--- src/rtl/vt52_pkg.sv ---
// Shared vt52 core types: TX arbiter states, grant codes, source ids and byte beat payload.
// Used by the keyboard encoder, the response generator and the UART TX arbiter.
package vt52_pkg;

    localparam int unsigned BYTE_W  = 8;
    localparam int unsigned GRANT_W = 2;

    typedef enum logic [1:0] {
        IDLE    = 2'b00,
        OWN_KBD = 2'b01,
        OWN_RSP = 2'b10
    } arb_state_t;

    localparam logic [GRANT_W-1:0] GRANT_IDLE = 2'b00;
    localparam logic [GRANT_W-1:0] GRANT_KBD  = 2'b01;
    localparam logic [GRANT_W-1:0] GRANT_RSP  = 2'b10;

    typedef enum logic {
        SRC_KBD = 1'b0,
        SRC_RSP = 1'b1
    } src_id_t;

    typedef struct packed {
        logic              last;
        logic [BYTE_W-1:0] data;
    } tx_beat_t;

    function automatic logic [GRANT_W-1:0] grant_of(arb_state_t st);
        case (st)
            OWN_KBD: grant_of = GRANT_KBD;
            OWN_RSP: grant_of = GRANT_RSP;
            default: grant_of = GRANT_IDLE;
        endcase
    endfunction

endpackage

--- src/rtl/tx_hold_reg.sv ---
// One-entry valid/ready holding register; a load in the same cycle as a drain keeps valid set.
module tx_hold_reg
    import vt52_pkg::*;
#(
    parameter int unsigned WIDTH = BYTE_W
) (
    input  logic             clk50,
    input  logic             reset,
    input  logic             load,
    input  logic [WIDTH-1:0] load_data,
    input  logic             drain,
    output logic [WIDTH-1:0] data,
    output logic             valid
);

    always_ff @(posedge clk50) begin
        if (reset) begin
            valid <= 1'b0;
            data  <= '0;
        end else if (load) begin
            valid <= 1'b1;
            data  <= load_data;
        end else if (drain) begin
            valid <= 1'b0;
        end
    end

endmodule

--- src/rtl/uart_tx_arbiter.sv ---
// Packet-atomic round-robin arbiter sharing the console UART transmitter between the
// keyboard encoder and the escape-sequence response generator, with a stalled-owner lock timeout.
module uart_tx_arbiter
    import vt52_pkg::*;
#(
    parameter int unsigned LOCK_TIMEOUT = 1000000
) (
    input  logic               clk50,
    input  logic               reset,
    input  logic [BYTE_W-1:0]  kbd_data,
    input  logic               kbd_valid,
    input  logic               kbd_last,
    output logic               kbd_ready,
    input  logic [BYTE_W-1:0]  rsp_data,
    input  logic               rsp_valid,
    input  logic               rsp_last,
    output logic               rsp_ready,
    output logic [BYTE_W-1:0]  tx_data,
    output logic               tx_valid,
    input  logic               tx_ready,
    output logic [GRANT_W-1:0] grant,
    output logic               timeout_evt
);

    localparam int unsigned      CNT_W    = $clog2(LOCK_TIMEOUT + 1);
    localparam logic [CNT_W-1:0] CNT_MAX  = CNT_W'(LOCK_TIMEOUT);
    localparam logic [CNT_W-1:0] CNT_LAST = CNT_W'(LOCK_TIMEOUT - 1);

    arb_state_t       state_q, state_d;
    src_id_t          last_winner_q, last_winner_d;
    logic [CNT_W-1:0] cnt_q, cnt_d;
    logic             timeout_d;
    tx_beat_t         beat;
    logic             src_valid;
    logic             hold_free;
    logic             accept;

    // Readys are combinational on tx_ready so back-to-back beats sustain one byte per cycle.
    assign hold_free = !tx_valid || tx_ready;
    assign kbd_ready = (state_q == OWN_KBD) && hold_free && !reset;
    assign rsp_ready = (state_q == OWN_RSP) && hold_free && !reset;
    assign accept    = (kbd_valid && kbd_ready) || (rsp_valid && rsp_ready);

    assign src_valid = (state_q == OWN_KBD) ? kbd_valid :
                       (state_q == OWN_RSP) ? rsp_valid : 1'b0;
    assign beat      = (state_q == OWN_RSP) ? {rsp_last, rsp_data} : {kbd_last, kbd_data};

    tx_hold_reg #(
        .WIDTH (BYTE_W)
    ) u_hold (
        .clk50     (clk50),
        .reset     (reset),
        .load      (accept),
        .load_data (beat.data),
        .drain     (tx_ready),
        .data      (tx_data),
        .valid     (tx_valid)
    );

    // Next-state: arbitration in IDLE, packet tracking and stall timeout while owned.
    always_comb begin
        state_d       = state_q;
        last_winner_d = last_winner_q;
        cnt_d         = cnt_q;
        timeout_d     = 1'b0;
        case (state_q)
            IDLE: begin
                cnt_d = '0;
                if (kbd_valid && (!rsp_valid || last_winner_q == SRC_RSP)) begin
                    state_d       = OWN_KBD;
                    last_winner_d = SRC_KBD;
                end else if (rsp_valid) begin
                    state_d       = OWN_RSP;
                    last_winner_d = SRC_RSP;
                end
            end
            OWN_KBD, OWN_RSP: begin
                if (accept) begin
                    cnt_d = '0;
                    if (beat.last) begin
                        state_d = IDLE;
                    end
                end else if (!src_valid) begin
                    if (cnt_q != CNT_MAX) begin
                        cnt_d = cnt_q + CNT_W'(1);
                    end
                    if (cnt_q >= CNT_LAST) begin
                        state_d   = IDLE;
                        timeout_d = 1'b1;
                    end
                end
            end
            default: state_d = IDLE;
        endcase
    end

    always_ff @(posedge clk50) begin
        if (reset) begin
            state_q       <= IDLE;
            last_winner_q <= SRC_KBD;
            cnt_q         <= '0;
            grant         <= GRANT_IDLE;
            timeout_evt   <= 1'b0;
        end else begin
            state_q       <= state_d;
            last_winner_q <= last_winner_d;
            cnt_q         <= cnt_d;
            grant         <= grant_of(state_d);
            timeout_evt   <= timeout_d;
        end
    end

endmodule

--- config.mk ---
export PLATFORM = asap7
export DESIGN_NAME = uart_tx_arbiter
export DESIGN_NICKNAME = d
export VERILOG_FILES = /design/src/rtl/vt52_pkg.sv /design/src/rtl/tx_hold_reg.sv /design/src/rtl/uart_tx_arbiter.sv
export SDC_FILE = /design/constraint.sdc
export NUM_CORES = 1
export LEC_CHECK = 0
export ABC_AREA = 1
export BUFFER_PORTS_ARGS = -buffer_cell BUFx2_ASAP7_75t_R
export CORE_MARGIN = 1
export CORE_UTILIZATION = 30
export CORNER = BC
export CTS_CLUSTER_SIZE = 12
export DETAILED_ROUTE_END_ITERATION = 10
export SLEW_MARGIN = 5
export SYNTH_ARGS = -nofsm -noshare
export SYNTH_HDL_FRONTEND = slang
export SYNTH_SLANG_ARGS = --single-unit
--- constraint.sdc ---
# times in ps, capacitances in fF
create_clock -name clk50 -period 440 [get_ports clk50]
set_input_delay 22 -clock clk50 [delete_from_list [all_inputs] [get_ports clk50]]
set_output_delay 22 -clock clk50 [all_outputs]
set_load 5 [all_outputs]
--- asap7_excerpts/config.mk ---
# Some lines of asap7/config.mk
# The design's config.mk overrides what is set with ?=.
export DONT_USE_CELLS          = *x1p*_ASAP7* *xp*_ASAP7*
export DONT_USE_CELLS          += SDF* ICG*
export IO_PLACER_H             ?= M4
export IO_PLACER_V             ?= M5
export MIN_ROUTING_LAYER       ?= M2
export MIN_CLK_ROUTING_LAYER   ?= M4
export MAX_ROUTING_LAYER       ?= M7
--- asap7_excerpts/tech.lef ---
# Some lines of asap7/lef/asap7_tech_1x_201209.lef
LAYER M2
  TYPE ROUTING ;
  DIRECTION HORIZONTAL ;
  WIDTH 0.018 ;
  PITCH 0.045 0.036 ;
END M2
LAYER M3
  TYPE ROUTING ;
  DIRECTION VERTICAL ;
  PITCH 0.036 ;
  WIDTH 0.018 ;
END M3
LAYER M4
  TYPE ROUTING ;
  DIRECTION HORIZONTAL ;
  PITCH 0.048 ;
  WIDTH 0.024 ;
END M4
LAYER M5
  TYPE ROUTING ;
  DIRECTION VERTICAL ;
  PITCH 0.048 ;
  WIDTH 0.024 ;
END M5
LAYER M6
  TYPE ROUTING ;
  DIRECTION HORIZONTAL ;
  PITCH 0.064 ;
  WIDTH 0.032 ;
END M6
LAYER M7
  TYPE ROUTING ;
  DIRECTION VERTICAL ;
  PITCH 0.064 ;
  WIDTH 0.032 ;
  TYPE ROUTING ;
  DIRECTION VERTICAL ;
END M7
# Some lines of asap7/lef/asap7sc7p5t_28_R_1x_220121a.lef
SITE asap7sc7p5t
  CLASS CORE ;
  SIZE 0.054 BY 0.270 ;
END asap7sc7p5t
--- asap7_excerpts/setRC.tcl ---
# Some lines of asap7/setRC.tcl
# Resistance in kohm and capacitance in fF, per um of wire. Final timing uses extracted values instead.
set_layer_rc -layer M2 -resistance 4.62311E-02 -capacitance 1.84542E-01
set_layer_rc -layer M3 -resistance 3.63251E-02 -capacitance 1.53955E-01
set_layer_rc -layer M4 -resistance 2.03083E-02 -capacitance 1.89434E-01
set_layer_rc -layer M5 -resistance 1.93005E-02 -capacitance 1.71593E-01
set_layer_rc -layer M6 -resistance 1.18619E-02 -capacitance 1.76146E-01
set_layer_rc -layer M7 -resistance 1.25311E-02 -capacitance 1.47030E-01
set_wire_rc -signal -resistance 3.23151E-02 -capacitance 1.73323E-01
set_wire_rc -clock -resistance 5.13971E-02 -capacitance 1.44549E-01
--- asap7_excerpts/cells.lib ---
/* Parts of the Liberty data used for synthesis and timing (excerpt, values as in the source). It
   holds, for a selection of cell families, the type with the most total area after synthesis. It
   also covers part of the worst setup path after layout. Some of that path's arcs have their delay
   table, with only the index points near the path's slews and loads. The other tables are samples,
   cut to their first index points. All files have the units and conditions of the first. Everything
   else is left out. */
/* asap7/lib/NLDM/asap7sc7p5t_AO_RVT_FF_nldm_211120.lib.gz */
library (asap7sc7p5t_AO_RVT_FF_nldm_211120) {
  delay_model : table_lookup;
  capacitive_load_unit (1,ff);
  leakage_power_unit : "1pW";
  time_unit : "1ps";
  voltage_unit : "1V";
  input_threshold_pct_fall : 50;
  input_threshold_pct_rise : 50;
  nom_temperature : 0;
  nom_voltage : 0.77;
  output_threshold_pct_fall : 50;
  output_threshold_pct_rise : 50;
  slew_lower_threshold_pct_fall : 10;
  slew_lower_threshold_pct_rise : 10;
  slew_upper_threshold_pct_fall : 90;
  slew_upper_threshold_pct_rise : 90;
  operating_conditions (PVT_0P77V_0C) {
    process : 1;
    temperature : 0;
    voltage : 0.77;
  }
  lu_table_template (delay_template_7x7_x1) {
    variable_1 : input_net_transition;
    variable_2 : total_output_net_capacitance;
  }
  cell (AOI21x1_ASAP7_75t_R) {
    area : 0.11664;
    pin (Y) {
      direction : output;
      function : "(!A1 * !B) + (!A2 * !B)";
      timing () {
        related_pin : "A2";
        timing_sense : negative_unate;
        timing_type : combinational;
        cell_fall (delay_template_7x7_x1) {
          index_1 ("20, 40");
          index_2 ("5.76, 11.52");
          values ( \
            "19.2672, 30.7599", \
            "22.8223, 34.6304" \
          );
        }
      }
    }
    pin (A1) {
      direction : input;
      capacitance : 1.23979;
      rise_capacitance : 1.22328;
      fall_capacitance : 1.23979;
    }
    pin (A2) {
      direction : input;
      capacitance : 1.08977;
      rise_capacitance : 1.08884;
      fall_capacitance : 1.08977;
    }
    pin (B) {
      direction : input;
      capacitance : 1.24162;
      rise_capacitance : 1.24162;
      fall_capacitance : 1.23913;
    }
  }
}
/* asap7/lib/NLDM/asap7sc7p5t_INVBUF_RVT_FF_nldm_220122.lib.gz */
library (asap7sc7p5t_INVBUF_RVT_FF_nldm_211120) {
  lu_table_template (delay_template_7x7_x1) {
    variable_1 : input_net_transition;
    variable_2 : total_output_net_capacitance;
  }
  cell (INVx1_ASAP7_75t_R) {
    area : 0.04374;
    leakage_power () {
      value : 32.6162;
    }
    pin (Y) {
      direction : output;
      function : "!A";
    }
    pin (A) {
      direction : input;
      capacitance : 0.683716;
      rise_capacitance : 0.683678;
      fall_capacitance : 0.683716;
    }
  }
  cell (INVx4_ASAP7_75t_R) {
    area : 0.08748;
    pin (Y) {
      direction : output;
      function : "!A";
      timing () {
        related_pin : "A";
        timing_sense : negative_unate;
        timing_type : combinational;
        cell_rise (delay_template_7x7_x1) {
          index_1 ("40, 80, 160");
          index_2 ("2.88, 5.76");
          values ( \
            "11.0882, 15.041", \
            "14.8616, 20.26", \
            "20.4777, 27.5281" \
          );
        }
      }
    }
    pin (A) {
      direction : input;
      capacitance : 2.5933;
      rise_capacitance : 2.5933;
      fall_capacitance : 2.58961;
    }
  }
}
/* asap7/lib/NLDM/asap7sc7p5t_OA_RVT_FF_nldm_211120.lib.gz */
library (asap7sc7p5t_OA_RVT_FF_nldm_211120) {
  power_lut_template (power_template_7x7_x1) {
    variable_1 : input_transition_time;
    variable_2 : total_output_net_capacitance;
  }
  cell (OA21x2_ASAP7_75t_R) {
    area : 0.10206;
    leakage_power () {
      value : 118.393;
    }
    pin (Y) {
      direction : output;
      function : "(A1 * B) + (A2 * B)";
      internal_power () {
        related_pin : "B";
        when : "(!A1 * A2)";
        rise_power (power_template_7x7_x1) {
          index_1 ("5, 10, 20");
          index_2 ("1.44, 2.88");
          values ( \
            "0.2211, 0.231332", \
            "0.215092, 0.224645", \
            "0.210249, 0.217085" \
          );
        }
      }
    }
    pin (A1) {
      direction : input;
      capacitance : 0.618357;
      rise_capacitance : 0.61012;
      fall_capacitance : 0.618357;
    }
    pin (A2) {
      direction : input;
      capacitance : 0.64849;
      rise_capacitance : 0.64849;
      fall_capacitance : 0.648421;
    }
    pin (B) {
      direction : input;
      capacitance : 0.636321;
      rise_capacitance : 0.636321;
      fall_capacitance : 0.629252;
    }
  }
}
/* asap7/lib/NLDM/asap7sc7p5t_SIMPLE_RVT_FF_nldm_211120.lib.gz */
library (asap7sc7p5t_SIMPLE_RVT_FF_nldm_250407) {
  lu_table_template (delay_template_7x7) {
    variable_1 : input_net_transition;
    variable_2 : total_output_net_capacitance;
  }
  cell (NAND2x1_ASAP7_75t_R) {
    area : 0.08748;
    cell_leakage_power : 73.0228;
    leakage_power () {
      value : 73.0228;
    }
    pin (Y) {
      direction : output;
      function : "(!A) + (!B)";
    }
    pin (A) {
      direction : input;
      capacitance : 1.07898;
      rise_capacitance : 1.07898;
      fall_capacitance : 1.04531;
    }
    pin (B) {
      direction : input;
      capacitance : 1.08055;
      rise_capacitance : 1.07894;
      fall_capacitance : 1.08055;
    }
  }
  cell (NAND2x2_ASAP7_75t_R) {
    area : 0.1458;
    pin (Y) {
      direction : output;
      function : "(!A) + (!B)";
      timing () {
        related_pin : "B";
        timing_sense : negative_unate;
        timing_type : combinational;
        cell_rise (delay_template_7x7) {
          index_1 ("10, 20, 40, 80, 160");
          index_2 ("1.44, 2.88, 5.76, 11.52");
          values ( \
            "7.92297, 10.0419, 14.0515, 21.8378", \
            "10.1703, 12.9648, 17.418, 25.23", \
            "13.4707, 17.103, 22.9483, 32.1045", \
            "18.4065, 23.1983, 30.8732, 42.9056", \
            "26.0384, 32.2279, 42.4121, 58.3301" \
          );
        }
      }
    }
    pin (A) {
      direction : input;
      capacitance : 2.09909;
      rise_capacitance : 2.09909;
      fall_capacitance : 2.03619;
    }
    pin (B) {
      direction : input;
      capacitance : 2.22176;
      rise_capacitance : 2.21795;
      fall_capacitance : 2.22176;
    }
  }
  cell (NOR2x1_ASAP7_75t_R) {
    area : 0.08748;
    cell_leakage_power : 45.8729;
    leakage_power () {
      value : 45.8729;
    }
    pin (Y) {
      direction : output;
      function : "(!A * !B)";
    }
    pin (A) {
      direction : input;
      capacitance : 1.08944;
      rise_capacitance : 1.05275;
      fall_capacitance : 1.08944;
    }
    pin (B) {
      direction : input;
      capacitance : 1.10419;
      rise_capacitance : 1.10419;
      fall_capacitance : 1.10223;
    }
  }
  cell (NOR2x2_ASAP7_75t_R) {
    area : 0.1458;
    pin (Y) {
      direction : output;
      function : "(!A * !B)";
      timing () {
        related_pin : "B";
        timing_sense : negative_unate;
        timing_type : combinational;
        cell_rise (delay_template_7x7) {
          index_1 ("10, 20, 40");
          index_2 ("1.44, 2.88");
          values ( \
            "7.48035, 9.57951", \
            "9.25752, 12.0381", \
            "11.6423, 15.2468" \
          );
        }
      }
    }
    pin (A) {
      direction : input;
      capacitance : 2.10831;
      rise_capacitance : 2.03878;
      fall_capacitance : 2.10831;
    }
    pin (B) {
      direction : input;
      capacitance : 2.22658;
      rise_capacitance : 2.22658;
      fall_capacitance : 2.22236;
    }
  }
}
/* asap7/lib/NLDM/asap7sc7p5t_SEQ_RVT_FF_nldm_220123.lib */
library (asap7sc7p5t_SEQ_RVT_FF_nldm_220123) {
  power_lut_template (passive_power_template_7x1) {
    variable_1 : input_transition_time;
  }
  cell (DFFHQNx1_ASAP7_75t_R) {
    area : 0.2916;
    leakage_power () {
      value : 150.698;
    }
    pin (QN) {
      direction : output;
      function : "IQN";
    }
    pin (CLK) {
      direction : input;
      capacitance : 0.52201;
      rise_capacitance : 0.517449;
      fall_capacitance : 0.52201;
      internal_power () {
        when : "(!D * !QN)";
        fall_power (passive_power_template_7x1) {
          index_1 ("5, 10, 20");
          values ( \
            "0.729938, 0.724046, 0.718802" \
          );
        }
      }
    }
    pin (D) {
      direction : input;
      capacitance : 0.62135;
      rise_capacitance : 0.62135;
      fall_capacitance : 0.619256;
    }
    ff (IQN,IQNN) {
      clocked_on : "CLK";
      next_state : "!D";
    }
  }
}
The excerpt's cells in the synthesized netlist
{"cell": "DFFHQNx1", "count": 35, "area_um2": 10.206}
{"cell": "OA21x2", "count": 25, "area_um2": 2.552}
{"cell": "NOR2x1", "count": 26, "area_um2": 2.274}
{"cell": "INVx1", "count": 50, "area_um2": 2.187}
{"cell": "NAND2x1", "count": 20, "area_um2": 1.750}
{"cell": "AOI21x1", "count": 12, "area_um2": 1.400}
{"cell": "NAND2x2", "count": 8, "area_um2": 1.166}
{"cell": "NOR2x2", "count": 7, "area_um2": 1.021}
{"cell": "INVx4", "count": 2, "area_um2": 0.175}
{"cell": "types not in the excerpt (21)", "count": 86, "area_um2": 9.871}
{"cell": "all cells", "count": 271, "area_um2": 32.601}

Cell delays on the worst setup path of the routed design
With extracted wires. A load is pins plus wire; the timer also models wire resistance, so a delay can differ from the table's value at that load.
{"block": "layout_path_start", "path_type": "flip-flop to flip-flop", "launch_clock_arrival_ps": 37.0}
{"cell": "DFFHQNx1", "arc": "CLK->QN", "edges": "rise->fall", "input_wire_delay_ps": 0.0, "input_slew_ps": 22.6, "load_cap_fF": 8.94, "cell_delay_ps": 63.0, "t_out_ps": 100.0}
{"cell": "INVx4", "arc": "A->Y", "edges": "fall->rise", "input_wire_delay_ps": 0.7, "input_slew_ps": 55.9, "load_cap_fF": 3.45, "cell_delay_ps": 13.4, "t_out_ps": 114.0}
{"cell": "NOR2x2", "arc": "B->Y", "edges": "rise->fall", "input_wire_delay_ps": 0.2, "input_slew_ps": 16.6, "load_cap_fF": 11.56, "cell_delay_ps": 20.5, "t_out_ps": 134.8}
{"cell": "NAND2x2", "arc": "B->Y", "edges": "fall->rise", "input_wire_delay_ps": 1.4, "input_slew_ps": 44.2, "load_cap_fF": 4.16, "cell_delay_ps": 20.3, "t_out_ps": 156.5}
{"cell": "AOI21x1", "arc": "A2->Y", "edges": "rise->fall", "input_wire_delay_ps": 0.2, "input_slew_ps": 24.3, "load_cap_fF": 11.52, "cell_delay_ps": 31.1, "t_out_ps": 187.8}
{"cell": "OAI21x1", "arc": "A2->Y", "edges": "fall->rise", "input_wire_delay_ps": 0.5, "input_slew_ps": 58.0, "load_cap_fF": 6.46, "cell_delay_ps": 33.9, "t_out_ps": 222.2}
{"cell": "NAND2x2", "arc": "A->Y", "edges": "rise->fall", "input_wire_delay_ps": 0.3, "input_slew_ps": 49.5, "load_cap_fF": 17.77, "cell_delay_ps": 28.9, "t_out_ps": 251.3}
{"cell": "NAND2x2", "arc": "B->Y", "edges": "fall->rise", "input_wire_delay_ps": 2.6, "input_slew_ps": 51.6, "load_cap_fF": 4.99, "cell_delay_ps": 23.3, "t_out_ps": 277.3}
{"cell": "NOR2x2", "arc": "B->Y", "edges": "rise->fall", "input_wire_delay_ps": 0.6, "input_slew_ps": 28.6, "load_cap_fF": 4.56, "cell_delay_ps": 15.5, "t_out_ps": 293.3}
{"cell": "NAND2x2", "arc": "B->Y", "edges": "fall->rise", "input_wire_delay_ps": 0.3, "input_slew_ps": 19.2, "load_cap_fF": 2.44, "cell_delay_ps": 11.8, "t_out_ps": 305.4}
{"cell": "NAND2x1", "arc": "B->Y", "edges": "rise->fall", "input_wire_delay_ps": 0.2, "input_slew_ps": 15.8, "load_cap_fF": 2.32, "cell_delay_ps": 11.2, "t_out_ps": 316.8}
{"cell": "NOR2x2", "arc": "B->Y", "edges": "fall->rise", "input_wire_delay_ps": 0.2, "input_slew_ps": 15.4, "load_cap_fF": 0.71, "cell_delay_ps": 7.2, "t_out_ps": 324.2}
{"block": "layout_path_end", "t_arrival_ps": 324.3, "t_required_ps": 471.6, "slack_ps": 147.3}

==> impl_metrics.ini <==
[logic_synthesis]
synthTopCellsByArea = DFFHQNx1 31%, OA21x2 7.8%, NOR2x1 7.0%, INVx1 6.7%, NAND2x1 5.4%
synth_commonest_cells = 50 x INVx1, 35 x DFFHQNx1, 26 x NOR2x1
post-synth-top-count-cell = INVx1
syn_inst = 271
syn_avg_cell_area_sq_um = 0.1203
ys_seq_area_frac = 0.3131
synthesis.area_sq_um = 32.60
yosysTopAreaCellShare = 0.3131
yosys.area.top_type = DFFHQNx1
synth.distinct_cells = 30
synthFlopType = DFFHQNx1
synth_seq_cells = 35
synthArstFlopShare = 0
ys_warn_count = 1
synthesis.nets = 294

[global_routing]
grt_pass1_vias = 2056
grt.total_usage = 0.04633
grt.overflow.total = 0
grt_max_degree = 16
grt_first_pass_wirelength_um = 931

[power]
p_comb_frac = 0.220
internal_power_uw = 186.6
pwr-share-clk = 0.289
power_frac_seq = 0.491
peakVddDrop_mv = 2.285
switching_share = 0.2914
p_switching_uw = 76.75
p_leak_nw = 22.49
power.density_nw_per_um2 = 7056

[routing]
wl_m2_um = 252
drt-initial-drc-count = 29
wl_m4_um = 49
wirelength_um = 553
ant_nets = 0
wl_m3_um = 239
route.detailed.drc = 0
avgViaCountPerCell = 5.584
routed-via-count = 2150
dr.pass1.iters = 4
wire_per_inst_um = 1.436

[sta]
setup_viol = 0
clock.fmax_mhz = 3417
tightest_slew_ps = 74.08
maxSlewViolCount = 0
min_period_ps = 292.7
final.period_utilization = 0.6652
maxSlewHeadroom = 0.7685
clock_skew_ps = 3.588
rsz0062_at_grt = no
finalHoldViolCount = 0
setup_tns_ps = 0

[die]
fp.dieH_um = 12.42
die_width_um = 12.42
rows = 38
boundaryPins = 37
coreArea_sq_um = 106.4
start_util = 0.3065
die-area_sq_um = 154.4

[min_path]
hp-start = kbd_last
whs_path_depth = 3
hp-class = in2reg
hold_end = grant[0]$_SDFF_PP0_

[setup_path]
startpoint_type = flop
arrival_ps = 324
crit_family = simple AND/OR/NAND/NOR gates
crit_path_max_fanout = 13
r2r_start = state_q[0]$_SDFF_PP0_
crit_top_cell = NAND2x2
slowest_stage = DFFHQNx1
critPathBufInv = 1
end_kind = flop
reg2reg_to = cnt_q[10]$_SDFFE_PP0P_
r2r_cells = 11
slowest_delay_ps = 63
regToRegSetupSlack_ps = 147
critPathKind = reg2reg
worstPathRequired_ps = 472
crit_chain = INVx4, NOR2x2, NAND2x2, AOI21x1, OAI21x1, NAND2x2, NAND2x2, NOR2x2, NAND2x2, NAND2x1, NOR2x2

[placement]
place_hpwl_um = 442.1
dp_cells = 376
port_buffers = 36
gp_congestion = 0.5144

[run]
maxCapViolations = 0

[clock_network]
ctsResizeCount = 0
clkSinkCount = 35
clockBufferDepth = 2
clk_pin_slew_ps = 23
cts_made_buffers = 5
cts_tree = done
insertion_delay_ps = 39
htree_levels = 2
cts_root_buffer = BUFx2
cts_setup_buffers = 0

[layout]
final_net_count = 331
fin_cells = 385
diodes = 0
area_growth_pct = 14.49
drive_above_1_share = 0.3689

[status]
status = finished clean
-- kinds of logic after synthesis --
group | synth area share
simple gates | 0.3631
compound gates | 0.2106
buf+inv | 0.1082
flops | 0.3131
xor+xnor | 0.004919
-- what timing repair did --
action | 4_1_cts | 5_1_grt
endpoints found under the setup margin | 0 | 0
hold buffers | 1 | 0
hold endpoints to repair | 5 | 0
-- metal layers --
metal  global-route usage  part of all wire  up-vias
M4                0.01816             0.089       15
M6                      0                 0        0
M3                0.08323              0.43       65
M1                      -                 -      928
M2                 0.1136              0.46     1142
M7                      0                 0        -
M5                0.01252             0.020        0
-- worst max-delay path by stage --
stage | slack [ps] | start | cells after the start | endpoint
floorplan | 225 | state_q[1]$_SDFF_PP0_ | 11 | cnt_q[18]$_SDFFE_PP0P_
global placement | 148 | state_q[0]$_SDFF_PP0_ | 11 | cnt_q[10]$_SDFFE_PP0P_
detailed placement | 142 | state_q[0]$_SDFF_PP0_ | 11 | cnt_q[10]$_SDFFE_PP0P_
CTS | 146 | state_q[0]$_SDFF_PP0_ | 11 | cnt_q[10]$_SDFFE_PP0P_
global route | 132 | state_q[0]$_SDFF_PP0_ | 11 | cnt_q[10]$_SDFFE_PP0P_
finish | 147 | state_q[0]$_SDFF_PP0_ | 11 | cnt_q[10]$_SDFFE_PP0P_
-- sequential cells by signal, summed over array words and instances, names as in the netlist --
register and count:
last_winner_q 1, state_q 2, cnt_q 20, timeout_evt 1, u_hold.data 8, grant 2, u_hold.valid 1
-- power by group through the flow --
stage          logic [mW]  registers (mW)  clock network (mW)
5_1_grt            0.0606           0.130              0.0815
4_1_cts            0.0585           0.129              0.0777
2_1_floorplan      0.0513           0.133                   0
3_3_place_gp       0.0581           0.134                   0
3_5_place_dp       0.0582           0.134                   0
6_report           0.0580           0.129              0.0761
-- layout by cell type, fill, tap and decap left out, types with 8 or more instances in the layout --
| cell type | synthesis | routed |
|---|---|---|
| INVx1 | 50 | 50 |
| BUFx2 | 2 | 44 |
| DFFHQNx1 | 35 | 35 |
| NOR2x1 | 26 | 26 |
| OA21x2 | 25 | 25 |
| NAND2x1 | 20 | 20 |
| AND2x2 | 15 | 15 |
| AO21x1 | 15 | 15 |
| AOI21x1 | 12 | 12 |
| NOR3x1 | 10 | 10 |
| AND3x1 | 9 | 9 |
| NAND2x2 | 8 | 8 |
-- tightest hold or removal path: cells and delay by family --
kind / cells / cell delay (ps)
AO/OA/AOI/OAI: 2 / 24
buffers and inverters: 1 / 10
-- through the flow --
step / hold slack (ps) / total power, mW / setup slack, ps / util / area, sq um
after detailed placement: 38.34 / 0.1925 / 142.1 / 0.3432 / 36.51
after global placement: 37.78 / 0.1923 / 147.7 / 0.3432 / 36.51
after global routing: 3.524 / 0.2718 / 131.8 / 0.3509 / 37.32
after floorplan: 29.35 / 0.1838 / 225.2 / - / 32.60
after CTS: 3.727 / 0.2656 / 145.8 / 0.3509 / 37.32
final: 4.925 / 0.2634 / 147.3 / 0.3509 / 37.32
-- area by class of cell --
type / count / area [sq um]
Multi-Input combinational cell: 174 / 18.87
Inverter: 55 / 2.595
Tap cell: 76 / 2.216
Timing Repair Buffer: 37 / 2.697
Fill cell: 529 / 69.05
Sequential cell: 35 / 10.21
Clock buffer: 8 / 0.7436
(Power assumes the default switching activity.)
